The PDK used here is IHP SG13G2 with a modified .lib file: the timing, capacitance and power values were changed, while the .lef, .gds and wire RC files are unchanged. All results below are for the modified .lib, and differ from what the original PDK gives.

===== src/rtl/alu_sched_pkg.sv =====
// Shared types and constants for the two-client ALU scheduler.
// Imported by the arbiter and the scheduler top.
package alu_sched_pkg;

  typedef enum logic [1:0] {
    IDLE  = 2'd0,
    ISSUE = 2'd1,
    WAIT  = 2'd2
  } state_e;

  localparam int FLG_ERR   = 5;
  localparam int FLG_OFLOW = 4;
  localparam int FLG_COUT  = 3;
  localparam int FLG_G     = 2;
  localparam int FLG_L     = 1;
  localparam int FLG_E     = 0;
  localparam int NFLAGS    = FLG_ERR + 1;

  localparam int CMD_MUL_INC = 9;
  localparam int CMD_MUL_SHL = 10;

  localparam logic [1:0] IV_NONE = 2'b00;
  localparam logic [1:0] IV_BOTH = 2'b11;

  localparam int CNT_W = 8;

  function automatic logic is_mul(
    input logic mode,
    input int   cmd
  );
    return mode &&
      (cmd == CMD_MUL_INC ||
       cmd == CMD_MUL_SHL);
  endfunction

endpackage


===== src/rtl/alu_rr_arb.sv =====
// Two-way round-robin arbiter.
// o_last is the requester granted most recently.
module alu_rr_arb
  import alu_sched_pkg::*;
(
  input  logic       i_clk,
  input  logic       i_rst_n,
  input  logic [1:0] i_valid,
  input  logic       i_en,
  input  logic       i_upd,
  output logic [1:0] o_gnt,
  output logic       o_last
);

  logic       r_last;
  logic [1:0] w_gnt;

  // single valid wins; on a tie the one not granted last wins
  always_comb begin
    w_gnt = 2'b00;
    if (i_en) begin
      unique case (i_valid)
        2'b01:   w_gnt = 2'b01;
        2'b10:   w_gnt = 2'b10;
        2'b11:   w_gnt = r_last ? 2'b01 : 2'b10;
        default: w_gnt = 2'b00;
      endcase
    end
  end

  // last-grant pointer; reset value makes requester 0 favoured
  always_ff @(posedge i_clk or negedge i_rst_n) begin
    if (!i_rst_n) begin
      r_last <= 1'b1;
    end else if (i_upd) begin
      r_last <= w_gnt[1];
    end
  end

  assign o_gnt  = w_gnt;
  assign o_last = r_last;

endmodule


===== src/rtl/alu_req_sched.sv =====
// Shares one ALU between two valid/ready clients.
// Issues one op, waits its latency, returns tagged result.
module alu_req_sched
  import alu_sched_pkg::*;
#(
  parameter int N       = 8,
  parameter int M       = 4,
  parameter int LAT     = 1,
  parameter int MUL_LAT = 2
) (
  input  logic              CLK,
  input  logic              RST,
  input  logic              REQ0_VALID,
  output logic              REQ0_READY,
  input  logic [M-1:0]      REQ0_CMD,
  input  logic              REQ0_MODE,
  input  logic              REQ0_CIN,
  input  logic [N-1:0]      REQ0_OPA,
  input  logic [N-1:0]      REQ0_OPB,
  input  logic              REQ1_VALID,
  output logic              REQ1_READY,
  input  logic [M-1:0]      REQ1_CMD,
  input  logic              REQ1_MODE,
  input  logic              REQ1_CIN,
  input  logic [N-1:0]      REQ1_OPA,
  input  logic [N-1:0]      REQ1_OPB,
  output logic              ALU_CE,
  output logic [1:0]        ALU_INP_VALID,
  output logic [M-1:0]      ALU_CMD,
  output logic              ALU_MODE,
  output logic              ALU_CIN,
  output logic [N-1:0]      ALU_OPA,
  output logic [N-1:0]      ALU_OPB,
  input  logic [N:0]        ALU_RES,
  input  logic [NFLAGS-1:0] ALU_FLAGS,
  output logic              RSP_VALID,
  output logic              RSP_ID,
  output logic [N:0]        RSP_RES,
  output logic [NFLAGS-1:0] RSP_FLAGS
);

  state_e            r_state;
  state_e            w_next;
  logic [1:0]        w_valid;
  logic [1:0]        w_gnt;
  logic              w_last;
  logic              w_hs;
  logic              w_idle;
  logic              w_cap;
  logic [CNT_W-1:0]  r_cnt;
  logic [M-1:0]      r_cmd;
  logic              r_mode;
  logic              r_cin;
  logic [N-1:0]      r_opa;
  logic [N-1:0]      r_opb;
  logic              r_rsp_valid;
  logic              r_rsp_id;
  logic [N:0]        r_rsp_res;
  logic [NFLAGS-1:0] r_rsp_flags;

  assign w_valid = {REQ1_VALID, REQ0_VALID};
  assign w_idle  = (r_state == IDLE);
  assign w_hs    = |w_gnt;
  assign w_cap   = (r_state == WAIT) &&
                   (r_cnt == CNT_W'(1));

  alu_rr_arb u_arb (
    .i_clk   (CLK),
    .i_rst_n (RST),
    .i_valid (w_valid),
    .i_en    (w_idle),
    .i_upd   (w_hs),
    .o_gnt   (w_gnt),
    .o_last  (w_last)
  );

  // state register
  always_ff @(posedge CLK or negedge RST) begin
    if (!RST) begin
      r_state <= IDLE;
    end else begin
      r_state <= w_next;
    end
  end

  // next-state: accept, issue for one cycle, wait out latency
  always_comb begin
    w_next = r_state;
    unique case (r_state)
      IDLE:    if (w_hs) w_next = ISSUE;
      ISSUE:   w_next = WAIT;
      WAIT:    if (w_cap) w_next = IDLE;
      default: w_next = IDLE;
    endcase
  end

  // FSM outputs: ready only while idle, ALU enabled while busy
  always_comb begin
    REQ0_READY    = w_gnt[0];
    REQ1_READY    = w_gnt[1];
    ALU_CE        = 1'b0;
    ALU_INP_VALID = IV_NONE;
    if (!w_idle) begin
      ALU_CE        = 1'b1;
      ALU_INP_VALID = IV_BOTH;
    end
  end

  // latch the granted payload; it stays on the ALU bus afterwards
  always_ff @(posedge CLK or negedge RST) begin
    if (!RST) begin
      r_cmd  <= '0;
      r_mode <= 1'b0;
      r_cin  <= 1'b0;
      r_opa  <= '0;
      r_opb  <= '0;
    end else if (w_hs) begin
      if (w_gnt[1]) begin
        r_cmd  <= REQ1_CMD;
        r_mode <= REQ1_MODE;
        r_cin  <= REQ1_CIN;
        r_opa  <= REQ1_OPA;
        r_opb  <= REQ1_OPB;
      end else begin
        r_cmd  <= REQ0_CMD;
        r_mode <= REQ0_MODE;
        r_cin  <= REQ0_CIN;
        r_opa  <= REQ0_OPA;
        r_opb  <= REQ0_OPB;
      end
    end
  end

  // latency counter: loaded on issue, counts down while waiting
  always_ff @(posedge CLK or negedge RST) begin
    if (!RST) begin
      r_cnt <= '0;
    end else if (r_state == ISSUE) begin
      if (is_mul(r_mode, int'(r_cmd))) begin
        r_cnt <= CNT_W'(MUL_LAT);
      end else begin
        r_cnt <= CNT_W'(LAT);
      end
    end else if (r_state == WAIT) begin
      r_cnt <= r_cnt - CNT_W'(1);
    end
  end

  // capture result; the grant pointer still names the owner here
  always_ff @(posedge CLK or negedge RST) begin
    if (!RST) begin
      r_rsp_valid <= 1'b0;
      r_rsp_id    <= 1'b0;
      r_rsp_res   <= '0;
      r_rsp_flags <= '0;
    end else begin
      r_rsp_valid <= w_cap;
      if (w_cap) begin
        r_rsp_id    <= w_last;
        r_rsp_res   <= ALU_RES;
        r_rsp_flags <= ALU_FLAGS;
      end
    end
  end

  assign ALU_CMD   = r_cmd;
  assign ALU_MODE  = r_mode;
  assign ALU_CIN   = r_cin;
  assign ALU_OPA   = r_opa;
  assign ALU_OPB   = r_opb;
  assign RSP_VALID = r_rsp_valid;
  assign RSP_ID    = r_rsp_id;
  assign RSP_RES   = r_rsp_res;
  assign RSP_FLAGS = r_rsp_flags;

endmodule


===== config.mk =====
export PLATFORM = ihp-sg13g2
export DESIGN_NAME = alu_req_sched
export DESIGN_NICKNAME = d
export VERILOG_FILES = /design/src/rtl/alu_sched_pkg.sv /design/src/rtl/alu_rr_arb.sv /design/src/rtl/alu_req_sched.sv
export SDC_FILE = /design/constraint.sdc
export NUM_CORES = 1
export LEC_CHECK = 0
export ABC_AREA = 1
export CAP_MARGIN = 25
export CORE_ASPECT_RATIO = 1.2
export CORE_MARGIN = 22
export CORE_UTILIZATION = 55
export DETAILED_ROUTE_END_ITERATION = 7
export DONT_BUFFER_PORTS = 1
export GPL_ROUTABILITY_DRIVEN = 0
export GPL_TIMING_DRIVEN = 0
export LIB_FILES = /design/modified/sg13g2_stdcell_typ_1p20V_25C.lib
export PLACE_DENSITY = 0.73
export SYNTH_ARGS = -nofsm -noshare
export SYNTH_HDL_FRONTEND = slang
export SYNTH_SLANG_ARGS = --single-unit

===== constraint.sdc =====
create_clock -name CLK -period 0.8 [get_ports CLK]
set_input_delay 0.16 -clock CLK [delete_from_list [all_inputs] [get_ports CLK]]
set_output_delay 0.16 -clock CLK [all_outputs]
set_load 0.005 [all_outputs]

===== ihp-sg13g2_excerpts/config.mk =====
# Some lines of ihp-sg13g2/config.mk
# A value set with ?= is a default, which the design's own settings replace.
export DONT_USE_CELLS += \
sg13g2_lgcp_1 \
sg13g2_sighold \
sg13g2_slgcp_1 \
sg13g2_dfrbp_2
export IO_PLACER_V ?= Metal2
export IO_PLACER_H ?= Metal3
export CORE_MARGIN ?= 17.5
export PLACE_DENSITY ?= 0.65
export MIN_ROUTING_LAYER    ?= Metal2
export MAX_ROUTING_LAYER    ?= Metal5

===== ihp-sg13g2_excerpts/tech.lef =====
# Some lines of ihp-sg13g2/lef/sg13g2_tech.lef
LAYER Metal2
  TYPE ROUTING ;
  DIRECTION VERTICAL ;
  PITCH 0.48 ;
  WIDTH 0.20 ;
END Metal2
LAYER Metal3
  TYPE ROUTING ;
  DIRECTION HORIZONTAL ;
  PITCH 0.42 ;
  WIDTH 0.20 ;
END Metal3
LAYER Metal4
  TYPE ROUTING ;
  DIRECTION VERTICAL ;
  PITCH 0.48 ;
  WIDTH 0.20 ;
END Metal4
LAYER Metal5
  TYPE ROUTING ;
  DIRECTION HORIZONTAL ;
  PITCH 0.42 ;
  WIDTH 0.20 ;
END Metal5
# Some lines of ihp-sg13g2/lef/sg13g2_stdcell.lef
SITE CoreSite
  CLASS CORE ;
  SIZE 0.48 BY 3.78 ;
END CoreSite

===== ihp-sg13g2_excerpts/setRC.tcl =====
# Some lines of ihp-sg13g2/setRC.tcl
# kohm/um and pF/um, for estimates until the routed wires are extracted.
set_layer_rc -layer Metal2 -resistance 2.53519E-03 -capacitance 1.69121E-04
set_layer_rc -layer Metal3 -resistance 1.54329E-03 -capacitance 1.82832E-04
set_layer_rc -layer Metal4 -resistance 6.31424E-04 -capacitance 1.66454E-04
set_layer_rc -layer Metal5 -resistance 6.84051E-04 -capacitance 8.57431E-05
set_wire_rc -signal -resistance 2.07259E-03 -capacitance 1.73072E-04
set_wire_rc -clock -resistance 2.48603E-03 -capacitance 1.44812E-04

===== ihp-sg13g2_excerpts/modified/cells.lib =====
/* Modified .lib (not the original IHP SG13G2 values) */
/* An excerpt, not the whole library; the values are the modified ones that the flow read. It holds,
   for a selection of cell families, the type with the most total area after synthesis of run 1. It
   also covers part of the worst setup path after synthesis of run 1. Some of that path's arcs have
   their delay table, with only the index points near the path's slews and loads. Further tables are
   examples, with their first few index points only. Other cells, attributes and tables are omitted.
   */
/* /design/modified/sg13g2_stdcell_typ_1p20V_25C.lib (modified) */
library (sg13g2_stdcell_typ_1p20V_25C) {
  delay_model : table_lookup;
  capacitive_load_unit (1,pf);
  leakage_power_unit : "1pW";
  time_unit : "1ns";
  voltage_unit : "1V";
  input_threshold_pct_fall : 50;
  input_threshold_pct_rise : 50;
  nom_voltage : 1.2;
  output_threshold_pct_fall : 50;
  output_threshold_pct_rise : 50;
  slew_lower_threshold_pct_fall : 20;
  slew_lower_threshold_pct_rise : 20;
  slew_upper_threshold_pct_fall : 80;
  slew_upper_threshold_pct_rise : 80;
  power_lut_template (POWER_7x7ds1) {
    variable_1 : input_transition_time;
    variable_2 : total_output_net_capacitance;
  }
  lu_table_template (TIMING_DELAY_7x7ds1) {
    variable_1 : input_net_transition;
    variable_2 : total_output_net_capacitance;
  }
  power_lut_template (passive_POWER_7x1ds1) {
    variable_1 : input_transition_time;
  }
  cell (sg13g2_a21oi_1) {
    area : 9.072;
    cell_leakage_power : 254.139;
    pin (Y) {
      direction : "output";
      function : "!((A1*A2)+B1)";
      timing () {
        related_pin : "A1";
        timing_sense : negative_unate;
        timing_type : combinational;
        cell_rise (TIMING_DELAY_7x7ds1) {
          index_1 ("0.0186, 0.0966");
          index_2 ("0.001, 0.0234, 0.039");
          values ( \
            "0.0497248, 0.189425, 0.28486", \
            "0.0770067, 0.223832, 0.319716" \
          );
        }
      }
    }
    pin (A1) {
      direction : "input";
      capacitance : 0.00358656;
    }
    pin (A2) {
      direction : "input";
      capacitance : 0.00362889;
    }
    pin (B1) {
      direction : "input";
      capacitance : 0.00342517;
    }
  }
  cell (sg13g2_buf_1) {
    area : 7.2576;
    cell_leakage_power : 185.333;
    pin (X) {
      direction : "output";
      function : "A";
    }
    pin (A) {
      direction : "input";
      capacitance : 0.00210495;
    }
  }
  cell (sg13g2_buf_8) {
    area : 23.5872;
    pin (X) {
      direction : "output";
      function : "A";
      timing () {
        related_pin : "A";
        timing_sense : positive_unate;
        timing_type : combinational;
        cell_rise (TIMING_DELAY_7x7ds1) {
          index_1 ("0.0186, 0.0966, 0.174");
          index_2 ("0.001, 0.1872");
          values ( \
            "0.0407854, 0.093959", \
            "0.0683853, 0.122417", \
            "0.0863415, 0.141807" \
          );
        }
      }
    }
    pin (A) {
      direction : "input";
      capacitance : 0.00796618;
    }
  }
  cell (sg13g2_dfrbpq_1) {
    area : 48.9888;
    cell_leakage_power : 663.671;
    pin (Q) {
      direction : "output";
      function : "IQ";
      timing () {
        related_pin : "CLK";
        timing_sense : non_unate;
        timing_type : rising_edge;
        cell_rise (TIMING_DELAY_7x7ds1) {
          index_1 ("0.0186, 0.0966, 0.174");
          index_2 ("0.001, 0.0234");
          values ( \
            "0.139118, 0.197185", \
            "0.172556, 0.231135", \
            "0.195401, 0.253873" \
          );
        }
      }
    }
    pin (CLK) {
      direction : "input";
      capacitance : 0.0034621;
      internal_power () {
        rise_power (passive_POWER_7x1ds1) {
          index_1 ("0.0186, 0.0966, 0.174");
          values ( \
            "0.0113782, 0.0109803, 0.0110075" \
          );
        }
      }
    }
    pin (D) {
      direction : "input";
      capacitance : 0.00177452;
    }
    pin (RESET_B) {
      direction : "input";
      capacitance : 0.00635832;
    }
    ff (IQ,IQN) {
      clear : "RESET_B'";
      clocked_on : "CLK";
      next_state : "D";
    }
  }
  cell (sg13g2_inv_1) {
    area : 5.4432;
    cell_leakage_power : 91.3546;
    pin (Y) {
      direction : "output";
      function : "!(A)";
      timing () {
        related_pin : "A";
        timing_sense : negative_unate;
        timing_type : combinational;
        cell_fall (TIMING_DELAY_7x7ds1) {
          index_1 ("0.0186, 0.0966, 0.174");
          index_2 ("0.001, 0.0234");
          values ( \
            "0.0149129, 0.0541111", \
            "0.0297632, 0.0883875", \
            "0.0378051, 0.113921" \
          );
        }
      }
      internal_power () {
        related_pin : "A";
        rise_power (POWER_7x7ds1) {
          index_1 ("0.0186, 0.0966");
          index_2 ("0.001, 0.0234, 0.039");
          values ( \
            "0.00122988, 0.00158155, 0.00157671", \
            "0.00122952, 0.00138579, 0.00144788" \
          );
        }
      }
    }
    pin (A) {
      direction : "input";
      capacitance : 0.00369901;
    }
  }
  cell (sg13g2_nand2_2) {
    area : 10.8864;
    pin (Y) {
      direction : "output";
      function : "!(A*B)";
      timing () {
        related_pin : "A";
        timing_sense : negative_unate;
        timing_type : combinational;
        cell_fall (TIMING_DELAY_7x7ds1) {
          index_1 ("0.0186, 0.0966, 0.174");
          index_2 ("0.001, 0.0468");
          values ( \
            "0.0333108, 0.154184", \
            "0.058397, 0.203862", \
            "0.0725513, 0.247012" \
          );
        }
      }
    }
    pin (A) {
      direction : "input";
      capacitance : 0.00777235;
    }
    pin (B) {
      direction : "input";
      capacitance : 0.00794125;
    }
  }
  cell (sg13g2_nand2b_1) {
    area : 9.072;
    cell_leakage_power : 223.795;
    pin (Y) {
      direction : "output";
      function : "!(!A_N*B)";
    }
    pin (A_N) {
      direction : "input";
      capacitance : 0.00311663;
    }
    pin (B) {
      direction : "input";
      capacitance : 0.00420526;
    }
  }
  cell (sg13g2_nor3_1) {
    area : 9.072;
    cell_leakage_power : 188.267;
    pin (Y) {
      direction : "output";
      function : "!(A+B+C)";
      internal_power () {
        related_pin : "C";
        rise_power (POWER_7x7ds1) {
          index_1 ("0.0186, 0.0966, 0.174");
          index_2 ("0.001, 0.0234, 0.039");
          values ( \
            "0.00337175, 0.00374265, 0.00373534", \
            "0.00321853, 0.00349913, 0.00351625", \
            "0.0033522, 0.00343584, 0.00345361" \
          );
        }
      }
    }
    pin (A) {
      direction : "input";
      capacitance : 0.00361318;
    }
    pin (B) {
      direction : "input";
      capacitance : 0.00362671;
    }
    pin (C) {
      direction : "input";
      capacitance : 0.00347851;
    }
  }
  cell (sg13g2_nor3_2) {
    area : 16.3296;
    pin (Y) {
      direction : "output";
      function : "!(A+B+C)";
      timing () {
        related_pin : "C";
        timing_sense : negative_unate;
        timing_type : combinational;
        cell_rise (TIMING_DELAY_7x7ds1) {
          index_1 ("0.0186, 0.0966");
          index_2 ("0.001, 0.0468, 0.078");
          values ( \
            "0.0305566, 0.167327, 0.257901", \
            "0.0458881, 0.186674, 0.277721" \
          );
        }
      }
    }
    pin (A) {
      direction : "input";
      capacitance : 0.00691163;
    }
    pin (B) {
      direction : "input";
      capacitance : 0.00690216;
    }
    pin (C) {
      direction : "input";
      capacitance : 0.00668622;
    }
  }
  cell (sg13g2_o21ai_1) {
    area : 9.072;
    cell_leakage_power : 173.497;
    pin (Y) {
      direction : "output";
      function : "!((A1+A2)*B1)";
      timing () {
        related_pin : "A1";
        timing_sense : negative_unate;
        timing_type : combinational;
        cell_rise (TIMING_DELAY_7x7ds1) {
          index_1 ("0.0186, 0.0966");
          index_2 ("0.001, 0.0234, 0.039");
          values ( \
            "0.0474575, 0.158775, 0.234999", \
            "0.0676973, 0.181783, 0.258207" \
          );
        }
      }
    }
    pin (A1) {
      direction : "input";
      capacitance : 0.00465274;
    }
    pin (A2) {
      direction : "input";
      capacitance : 0.00461003;
    }
    pin (B1) {
      direction : "input";
      capacitance : 0.00442929;
    }
  }
}

(results with the modified .lib)
# Cells and area after synthesis of run 1, for the excerpt's cell types
# synth_cells_by_type
cell_type	n	area_um2
dfrbpq_1	50	2449.4
nor3_1	68	616.9
inv_1	48	261.3
nand2b_1	18	163.3
buf_1	13	94.3
nor3_2	2	32.7
buf_8	1	23.6
nand2_2	2	21.8
a21oi_1	2	18.1
o21ai_1	2	18.1
other types (5)	127	1025.1
total	333	4724.7

# Worst setup path after synthesis of run 1, arc by arc
# No wires, ideal clock.
# synth_path_start
path_type	reg2reg
launch_clk_at_ns	0.0000
# synth_path_arcs
cell_type	arc	edge_in_out	input_slew_ns	fanout	output_load_pF	cell_delay_ns	out_arrival_ns
dfrbpq_1	CLK->Q	rise->rise	0.0000	3	0.0110	0.1570	0.1570
inv_1	A->Y	rise->fall	0.0494	2	0.0099	0.0394	0.1964
nor3_2	C->Y	fall->rise	0.0313	2	0.0107	0.0620	0.2584
nand2_2	A->Y	rise->fall	0.0694	10	0.0357	0.1535	0.4119
nor2_2	B->Y	fall->rise	0.1437	9	0.0368	0.1273	0.5392
buf_8	A->X	rise->rise	0.1184	10	0.0341	0.0831	0.6223
nor2_1	B->Y	rise->fall	0.0253	1	0.0034	0.0195	0.6418
nor2_1	B->Y	fall->rise	0.0172	1	0.0018	0.0261	0.6679
# synth_path_end
t_arrival_ns	0.6679
required_ns	0.6963
slack_ns	0.0284

(results with the modified .lib)
==> metrics, run 1 <==
CTS clk-pin slew, worst paths=~0.04 ns; clock power share=~8.1%; die height=146 um; xor and xnor area share after synthesis=0%; maximum fanout along the worst path=8; GRT Total Usage=7.97%; final worst path period share=102%; CTS Buf Count=9; CP Class=reg2out; PnR worst setup slack=-0.0197 ns; Die Wd=129 um; largest net degree at the start of global routing=51; pins over their fanout limit=0; I/O pin count=roughly 110; CTS tree=built; Synth area leaders=dfrbpq_1 (52%), nor3_1 (13%), nor2b_1 (10%); multiplexer share of the synthesized area=0%; Mapped Avg Cell Area=between 10 and 15 um^2; compound-gate portion of the synthesized area=less than 1%; root buf cell=buf_4; ANT nets after route=0; max-slew violation count=0; via/cell ratio=~5.9; Util after Layout=approximately three quarters; FF+latch count, synth=50; Yosys cell types=15; initial antenna violation count=0; Fmax achieved=1220 MHz; Max-Cap Viols=0; Fin Setup TNS=-0.132 ns; CP arrival=roughly 0.66 ns; fillers=around 330; Worst Setup End Kind=output port; failing checks=negative setup slack; Worst Hold Class=in2async; Reg area=roughly 0.0025 mm^2; Post-Syn Area=0.00472 mm^2; tap cells=0; path depth of the worst reg2reg path=8; Final Setup Violations=11; Tmin final=0.820 ns; Congestion Overflow GR=0; final net count=approximately 460; WHS=0.0848 ns; yosys warns=1; PD cells=between 1500 and 2000 mW/mm^2; Hold-fix buffers, CTS=0; Hold Fails Final Rpt=0; clk sink count=50; Switching Fraction=roughly 33%; Tot Pwr=around 0.012 W; vias in the first global route=2228; Slew HR=between 90% and 100%; dpl hpwl=roughly 8100 um; Leak Pwr=around 260 nW; cell taking the most area after synthesis=dfrbpq_1; worst skew pair latency=~0.16 ns; R2R Path Start=r_state[1]; P&R area growth vs syn=33.3%; IO buf count=0; register share of total power=between 40 and 50%; H-tree levels=3; DRC violation count after routing=0; simple-gate share of the synthesized area=slightly below 40%; actual slew at the worst max-slew pin=~0.15 ns; footprint of the multi-input gates=roughly 0.0023 mm^2; ant diodes=0; Avg WL per Cell=between 20 and 30 um; Post-Syn Instances=~330; syn nets=approximately 400; NetSw=roughly 0.0040 W; proportion of layout cells with a drive suffix above 1=30.8%; routed vias=between 2000 and 2500; commonest cells after routing, fill and taps aside=nor2b_1 (52), inv_1 (50), dfrbpq_1 (46), nor2_1 (40), nor3_2 (40); initial core utilization=approximately 57%; Comb pwr share=a little over two fifths; R2R Setup Slk=-0.02 ns; unrepaired setup endpoints after global routing=true; Yosys top cell area share=about half; crit path to=REQ1_READY; drt initial violations=~120; register area share after synthesis=51.8%; Rows=26; reg2reg end=ALU_OPB[4]; Peak VDD IR=0.0247 V; Post-Route WL=11900 um; first-pass GRT wire length=16000 um; 1st-pass router iterations=4; Worst EP required=~0.64 ns; status=finished, violations left; main combinational cell family by area after synthesis=simple AND/OR/NAND/NOR gates; die area=approximately 0.019 mm^2; Worst Setup SP=u_arb.o_last; Startpoint Class=flip-flop; Placement Setup Slack=-0.319 ns; most common cell after layout, fill and taps aside=nor2b_1; internal power=roughly 0.008 W; Max Root-Sink Buffers=2; core area=0.00830 mm^2; Setup Skew=around 0.0025 ns
==> state kept, by name (all words and copies together), names as in the netlist, 2 cells and up <==
signal,count
RSP_RES,9
ALU_OPA,8
ALU_OPB,8
r_cnt,8
RSP_FLAGS,6
ALU_CMD,4
r_state,2
==> worst min path at each step <==
stage,startpoint,to,slack (ns),cells past startpoint
5_1_grt,RST,ALU_OPA[0],0.07,0
6_report,RST,ALU_OPA[0],0.08,0
3_5_place_dp,RSP_FLAGS[4],RSP_FLAGS[4],0.26,2
2_1_floorplan,RSP_FLAGS[5],RSP_FLAGS[5],0.24,2
3_3_place_gp,RSP_FLAGS[4],RSP_FLAGS[4],0.25,2
4_1_cts,ALU_RES[5],RSP_RES[5],0.09,2
==> logic make-up after synthesis <==
logic type,after synthesis
flip-flops,50
AO/OA/AOI/OAI,4
AND/OR/NAND/NOR,215
buffers and inverters,64
==> stage by stage <==
step / instances / instance area, um^2
after floorplan: 333 / 4720
after global placement: 333 / 4720
after detailed placement: 351 / 4860
after CTS: 388 / 5540
after global routing: 403 / 6300
final: 403 / 6300
==> cells in the mapped netlist (all sizes together) <==
cell type / count
a21oi: 2
buf: 16
dfrbpq: 50
inv: 48
nand2: 7
nand2b: 18
nor2: 67
nor2b: 53
nor3: 70
o21ai: 2
==> power by group through the flow <==
stage | logic, W | registers [W] | clock network (W)
after floorplan | 0.00231 | 0.00562 | 0
after detailed placement | 0.00300 | 0.00589 | 0
final | 0.00513 | 0.00589 | 0.000971
after global routing | 0.00549 | 0.00601 | 0.00106
after CTS | 0.00380 | 0.00590 | 0.000995
after global placement | 0.00274 | 0.00589 | 0
==> area by class of cell <==
class	instances	area share [%]
plain buffers	15	4.90
multi-input cells	219	35.9
inverters	48	4.32
repair buffers	56	13.3
clock inverters	6	0.518
flip-flops and latches	50	39.0
clock buffers	9	2.07
==> repair_timing <==
| item | CTS | global route |
|---|---|---|
| setup buffers | 26 | 20 |
| gates resized for setup | 62 | 96 |
| pin swaps | 7 | 17 |
| cloned | 0 | 0 |
| endpoints found under the setup margin | 44 | 46 |
==> metal layers <==
metal / routed length, um / GRT usage, % / vias up
Metal5: 15 / 0 / -
Metal4: 393 / 0 / 2
Metal3: 4930 / 12.1 / 67
Metal2: 6610 / 20.7 / 1098
Metal1: - / - / 1207
==> critical path: stages (launching register included) <==
cell and delay (ns):
dfrbpq_1 0.17, inv_2 0.03, nor2_2 0.06, nor2_2 0.05, nor2_2 0.07, buf_8 0.06, buf_16 0.05
Note: power is estimated with default switching activity, not from simulation.
==> run 2, diff against run 1 <==
CTS_BUF_LIST = sg13g2_buf_8   (was default)
SKIP_LAST_GASP = 1   (was default)
(results with the modified .lib)
==> run 2 against run 1 <==
  * The flow still finishes with violations (negative setup slack)
  * Combinational power fell by 15%
  * Die area did not move
  * Final cell count fell by 1.5%
  * Largest cell class unchanged
  * First-iteration DRC count fell by 5.2%
  * Hold slack improved by 0.046 ns
  * Worst setup slack improved by 0.0048 ns
==> metrics, run 2 (synthesis gave the netlist of run 1 again) <==
status=finished, violations left; failing checks=negative setup slack; CP Class=reg2reg; commonest cells after routing, fill and taps aside=nor3_1 (55), nor2b_1 (53), nor2_1 (52), inv_1 (49), dfrbpq_1 (46); dpl hpwl=8060 um (unchanged); Congestion Overflow GR=0 (unchanged); largest net degree at the start of global routing=51 (unchanged); worst skew pair latency=0.12 ns (-0.04 ns); DRC violation count after routing=0 (unchanged); Worst EP required=0.82 ns (+0.18 ns); actual slew at the worst max-slew pin=0.135 ns (-0.0124 ns); Hold Fails Final Rpt=0 (unchanged); IO buf count=0 (unchanged); CTS tree=built; PD cells=1970 mW/mm^2 (+3.3%); CP max stage cell=dfrbpq_2; Non-Filler Instances=397 (-1.5%); Avg WL per Cell=28.6 um (-3.5%); final net count=456 (-1.3%); initial core utilization=56.9% (unchanged); Worst Hold Class=in2async; ant diodes=0 (unchanged); Die Wd=129 um (unchanged); root buf cell=buf_8; Setup Skew=0.00188 ns (-0.000651 ns); Max Root-Sink Buffers=2 (unchanged); final worst path period share=102% (-0.60 points); unrepaired setup endpoints after global routing=true; Slew HR=94.6% (+0.49 points); Worst Setup End Kind=flip-flop; P&R area growth vs syn=24.8%; I/O pin count=107 (unchanged); ANT nets after route=0 (unchanged); first-pass GRT wire length=15700 um (-2.0%); Post-Route WL=11300 um (-5.0%); vias in the first global route=2189 (-1.8%); Max-Cap Viols=0 (unchanged); path depth of the worst reg2reg path=10 (+2); drt initial violations=110 (-5.2%); tap cells=0 (unchanged); routed vias=2303 (-3.0%); most common cell after layout, fill and taps aside=nor3_1; die area=0.0187 mm^2 (unchanged); max reg flops=9 (unchanged); core area=0.00830 mm^2 (unchanged); Leak Pwr=271 nW (+4.5%); initial antenna violation count=0 (unchanged); 1st-pass router iterations=4 (unchanged); CP arrival=0.83 ns (+0.17 ns); Placement Setup Slack=-0.319 ns (unchanged); Tmin final=0.815 ns (-0.00479 ns); CTS clk-pin slew, worst paths=0.02 ns (-0.02 ns); pins over their fanout limit=0 (unchanged); Rows=26 (unchanged); crit-path cells=inv_2 -> nor3_2 -> nand2_2 -> buf_8 -> nor2_2 -> buf_8 -> buf_16 -> buf_16 -> nor2_1 -> nor2_1; Fin Setup TNS=-0.0570 ns (+0.0754 ns); GRT Total Usage=7.82% (-0.15 points); Final Setup Violations=7 (-4); PnR worst setup slack=-0.0149 ns (+0.00479 ns); max-slew violation count=0 (unchanged); CTS Buf Count=9 (unchanged); proportion of layout cells with a drive suffix above 1=20.2% (-11 points); via/cell ratio=5.80 (-1.5%); Startpoint Class=flip-flop; Fmax achieved=1230 MHz (+0.59%); maximum fanout along the worst path=8 (unchanged); slowest stage delay, CP=0.18 ns (about the same); H-tree levels=3 (unchanged); Peak VDD IR=0.0169 V (-32%); clk sink count=50 (unchanged); Inst Count DP=351 (unchanged); die height=146 um (unchanged)
==> run 2: cell count changes in the layout (fill, tap and decap cells not counted), moves of 4 or more <==
cell / delta
nor3_2: -25
nor2_2: -12
nor2_1: +12
buf_16: -5
buf_4: -4
nor3_1: +25
buf_8: +6
==> run 2: critical path: cells and delay by family (launching register included) <==
kind                   cells  cell delay [ns]
flip-flops                 1             0.18
buffers and inverters      5             0.27
AND/OR/NAND/NOR            5             0.27
==> run 2: where the power goes <==
part | switching, W | internal, W
logic | 0.00232 | 0.00203
clock network | 0.000705 | 0.000635
registers | 0.000685 | 0.00522
total | 0.00371 | 0.00789
==> run 2: final timing paths <==
check / startpoint / to / slack [ns]
max: r_state[1] / RSP_FLAGS[5] / -0.01
min: RST / ALU_OPA[0] / 0.13
max reg2reg: r_state[1] / RSP_FLAGS[5] / -0.01
min reg2reg: RSP_RES[5] / RSP_RES[5] / 0.26
max in group asynchronous: RST / r_cnt[2] / 0.64
min in group CLK: ALU_RES[8] / RSP_RES[8] / 0.13
==> run 2: layout make-up <==
type                    instances  area (um^2)
plain buffers                  15          216
clock buffers                   9          212
clock inverters                 6         32.7
fillers                       377         2410
inverters                      48          274
multi-input cells             219         2030
flip-flops and latches         50         2460
repair buffers                 50          679
==> run 2: repair_timing <==
action,in CTS,in global routing
hold endpoints to repair,0,0
endpoints found under the setup margin,42,45
setup buffers,23,17
hold buffers,0,0
gates resized for setup,42,54
pin swaps,5,11
==> run 2: stage by stage <==
stage               hold slack, ns  total power, W  util, %  area (um^2)
floorplan                    0.237         0.00793        -         4720
global placement             0.253         0.00863     56.9         4720
detailed placement           0.256         0.00890     58.5         4860
CTS                          0.135          0.0107     65.5         5440
global route                 0.125          0.0122     71.0         5900
finish                       0.130          0.0116     71.0         5900
==> run 2: routing by layer <==
metal	part of all wire [%]	track usage, %	wire [um]
Metal2	55	20.1	6220
Metal3	42	12.0	4770
Metal4	3.1	0	355
Metal5	0	0	0
==> run 3, diff against run 2 <==
BUFFER_PORTS_ARGS = -buffer_cell sg13g2_buf_2   (was default)
CORE_UTILIZATION = 47   (was 55)
DONT_BUFFER_PORTS = default   (was 1)
PLACE_DENSITY = 0.77   (was 0.73)
(results with the modified .lib)
==> run 3 against run 2 <==
  * The flow still finishes with violations (negative setup slack)
  * Register-to-register slack barely moved
  * Cell area rose by 18%
  * Power rose by 4.4%
  * First-iteration DRC count rose by 2.7%
  * Non-clock buffer count rose by 122
  * Sequential cell count did not move
  * Routed wire length rose by 10%
  * Largest power group unchanged
==> metrics, run 3 (synthesis gave the netlist of run 1 again) <==
max-slew violation count=0 (unchanged); tap cells=0 (unchanged); DRC violation count after routing=0 (unchanged); Rows=28 (+7.7%); ANT nets after route=0 (unchanged); CTS tree=built; die area=0.0208 mm^2 (+11%); Fmax achieved=1220 MHz (-0.81%); Leak Pwr=317 nW (+17%); fillers=451 (+20%); die height=154 um (+5.7%); WHS=0.182 ns (+0.0514 ns); Reg area=0.00246 mm^2 (unchanged); PnR worst setup slack=-0.0216 ns (-0.00669 ns); Post-Route WL=12500 um (+10%); Hold Fails Final Rpt=0 (unchanged); CTS Buf Count=9 (unchanged); worst skew pair latency=0.12 ns (about the same); Fin Setup TNS=-0.0662 ns (-0.00921 ns); Hold Startpoint=ALU_RES[4]; Final Setup Violations=10 (+3); Placement Setup Slack=-0.319 ns (-0.0000410 ns); P&R area growth vs syn=46.9%; vias in the first global route=2648 (+21%); 1st-pass router iterations=4 (unchanged); Tmin final=0.822 ns (+0.00669 ns); H-tree levels=3 (unchanged); actual slew at the worst max-slew pin=0.206 ns (+0.0709 ns); Peak VDD IR=0.0133 V (-21%); root buf cell=buf_8; R2R Path Start=r_state[1]; routed vias=2677 (+16%); status=finished, violations left; Worst EP required=0.82 ns (about the same); dpl hpwl=9380 um (+16%); pins over their fanout limit=0 (unchanged); Tot Pwr=0.0121 W (+4.4%); path depth of the worst reg2reg path=10 (unchanged); Setup Skew=0.00213 ns (+0.000248 ns); initial antenna violation count=0 (unchanged); final worst path period share=103% (+0.84 points); crit-path cells=inv_2 -> nor3_2 -> nand2_2 -> buf_8 -> nor2_2 -> buf_8 -> buf_16 -> buf_16 -> buf_1 -> nor2_1; footprint of the multi-input gates=0.00201 mm^2 (-0.90%); reg2reg end=r_state[1]; PD cells=1740 mW/mm^2 (-11%); R2R Setup Slk=-0.02 ns (about the same); largest net degree at the start of global routing=9 (-82%); failing checks=negative setup slack; drt initial violations=113 (+2.7%); most common cell after layout, fill and taps aside=buf_2; proportion of layout cells with a drive suffix above 1=35.5% (+15 points); Worst Hold Class=in2reg; Congestion Overflow GR=0 (unchanged); hold path cells=3; CTS clk-pin slew, worst paths=0.02 ns (about the same); final net count=578 (+27%); first-pass GRT wire length=17900 um (+14%); IO buf count=106 (+106); hold endpoint=RSP_RES[4]; core area=0.00965 mm^2 (+16%); crit-path leading delay family=buffers and inverters; unrepaired setup endpoints after global routing=true; ant diodes=0 (unchanged); slowest stage delay, CP=0.17 ns (about the same); Avg WL per Cell=24.1 um (-16%); max reg flops=9 (unchanged); clk sink count=50 (unchanged); I/O pin count=107 (unchanged); CP max stage cell=dfrbpq_2; CP arrival=0.84 ns (about the same); Die Wd=136 um (+5.4%); Slew HR=91.8% (-2.8 points); Max Root-Sink Buffers=2 (unchanged); Worst Setup End Kind=flip-flop; maximum fanout along the worst path=8 (unchanged); Startpoint Class=flip-flop; commonest cells after routing, fill and taps aside=buf_2 (116), nor3_1 (56), nor2_1 (55), nor2b_1 (53), inv_1 (52); Max-Cap Viols=0 (unchanged); GRT Total Usage=8.00% (+0.18 points); via/cell ratio=5.16 (-11%); CP Class=reg2reg; initial core utilization=48.9% (-8.0 points); Buffers & Inverters on Critical Path=6 (+1)
==> run 3: per-layer routing <==
metal	up-vias	routed length, um	global-route usage, %
Metal5	-	0	0
Metal4	0	309	0.112
Metal3	41	5460	12.3
Metal2	1202	6760	20.4
Metal1	1434	-	-
==> run 3: layout make-up <==
class / instances / share of cell area, %
sequential: 50 / 35.4
multi-input combinational: 219 / 28.9
timing repair buffer: 173 / 25.3
inverter: 48 / 3.87
clock buffer: 9 / 3.06
buffer: 14 / 2.98
clock inverter: 6 / 0.471
==> run 3: worst max-delay path by stage <==
stage	from	to	cells after the start
floorplan	r_state[1]	RSP_FLAGS[5]	7
global placement	r_state[1]	RSP_RES[4]	7
detailed placement	r_state[1]	RSP_FLAGS[5]	10
CTS	r_state[1]	RSP_FLAGS[5]	10
global route	r_state[1]	r_state[1]	10
finish	r_state[1]	r_state[1]	10
==> run 3: where the power goes <==
| group | internal [W] | total, W | switching, W |
|---|---|---|---|
| logic | 0.00240 | 0.00508 | 0.00268 |
| registers | 0.00521 | 0.00568 | 0.000465 |
| clock network | 0.000635 | 0.00134 | 0.000709 |
==> run 3: timing repair <==
| item | CTS | global route |
|---|---|---|
| pin swaps | 4 | 8 |
| endpoints found under the setup margin | 54 | 52 |
| setup buffers | 19 | 25 |
| gates resized for setup | 55 | 42 |
| hold buffers | 0 | 0 |
==> run 3: worst register-to-register path, stage by stage, from the launching register on <==
cell and delay [ns]:
dfrbpq_2 0.17, inv_2 0.03, nor3_2 0.07, nand2_2 0.11
buf_8 0.07, nor2_2 0.05, buf_8 0.06, buf_16 0.05
buf_16 0.05, buf_1 0.05, nor2_1 0.02
==> run 3: per-stage QoR <==
step / area (um^2) / std cells / util [%]
finish: 6940 / 519 / 71.9
global route: 6940 / 519 / 71.9
CTS: 6500 / 498 / 67.4
detailed placement: 5880 / 466 / 60.9
global placement: 5690 / 439 / 58.9
floorplan: 4720 / 333 / -
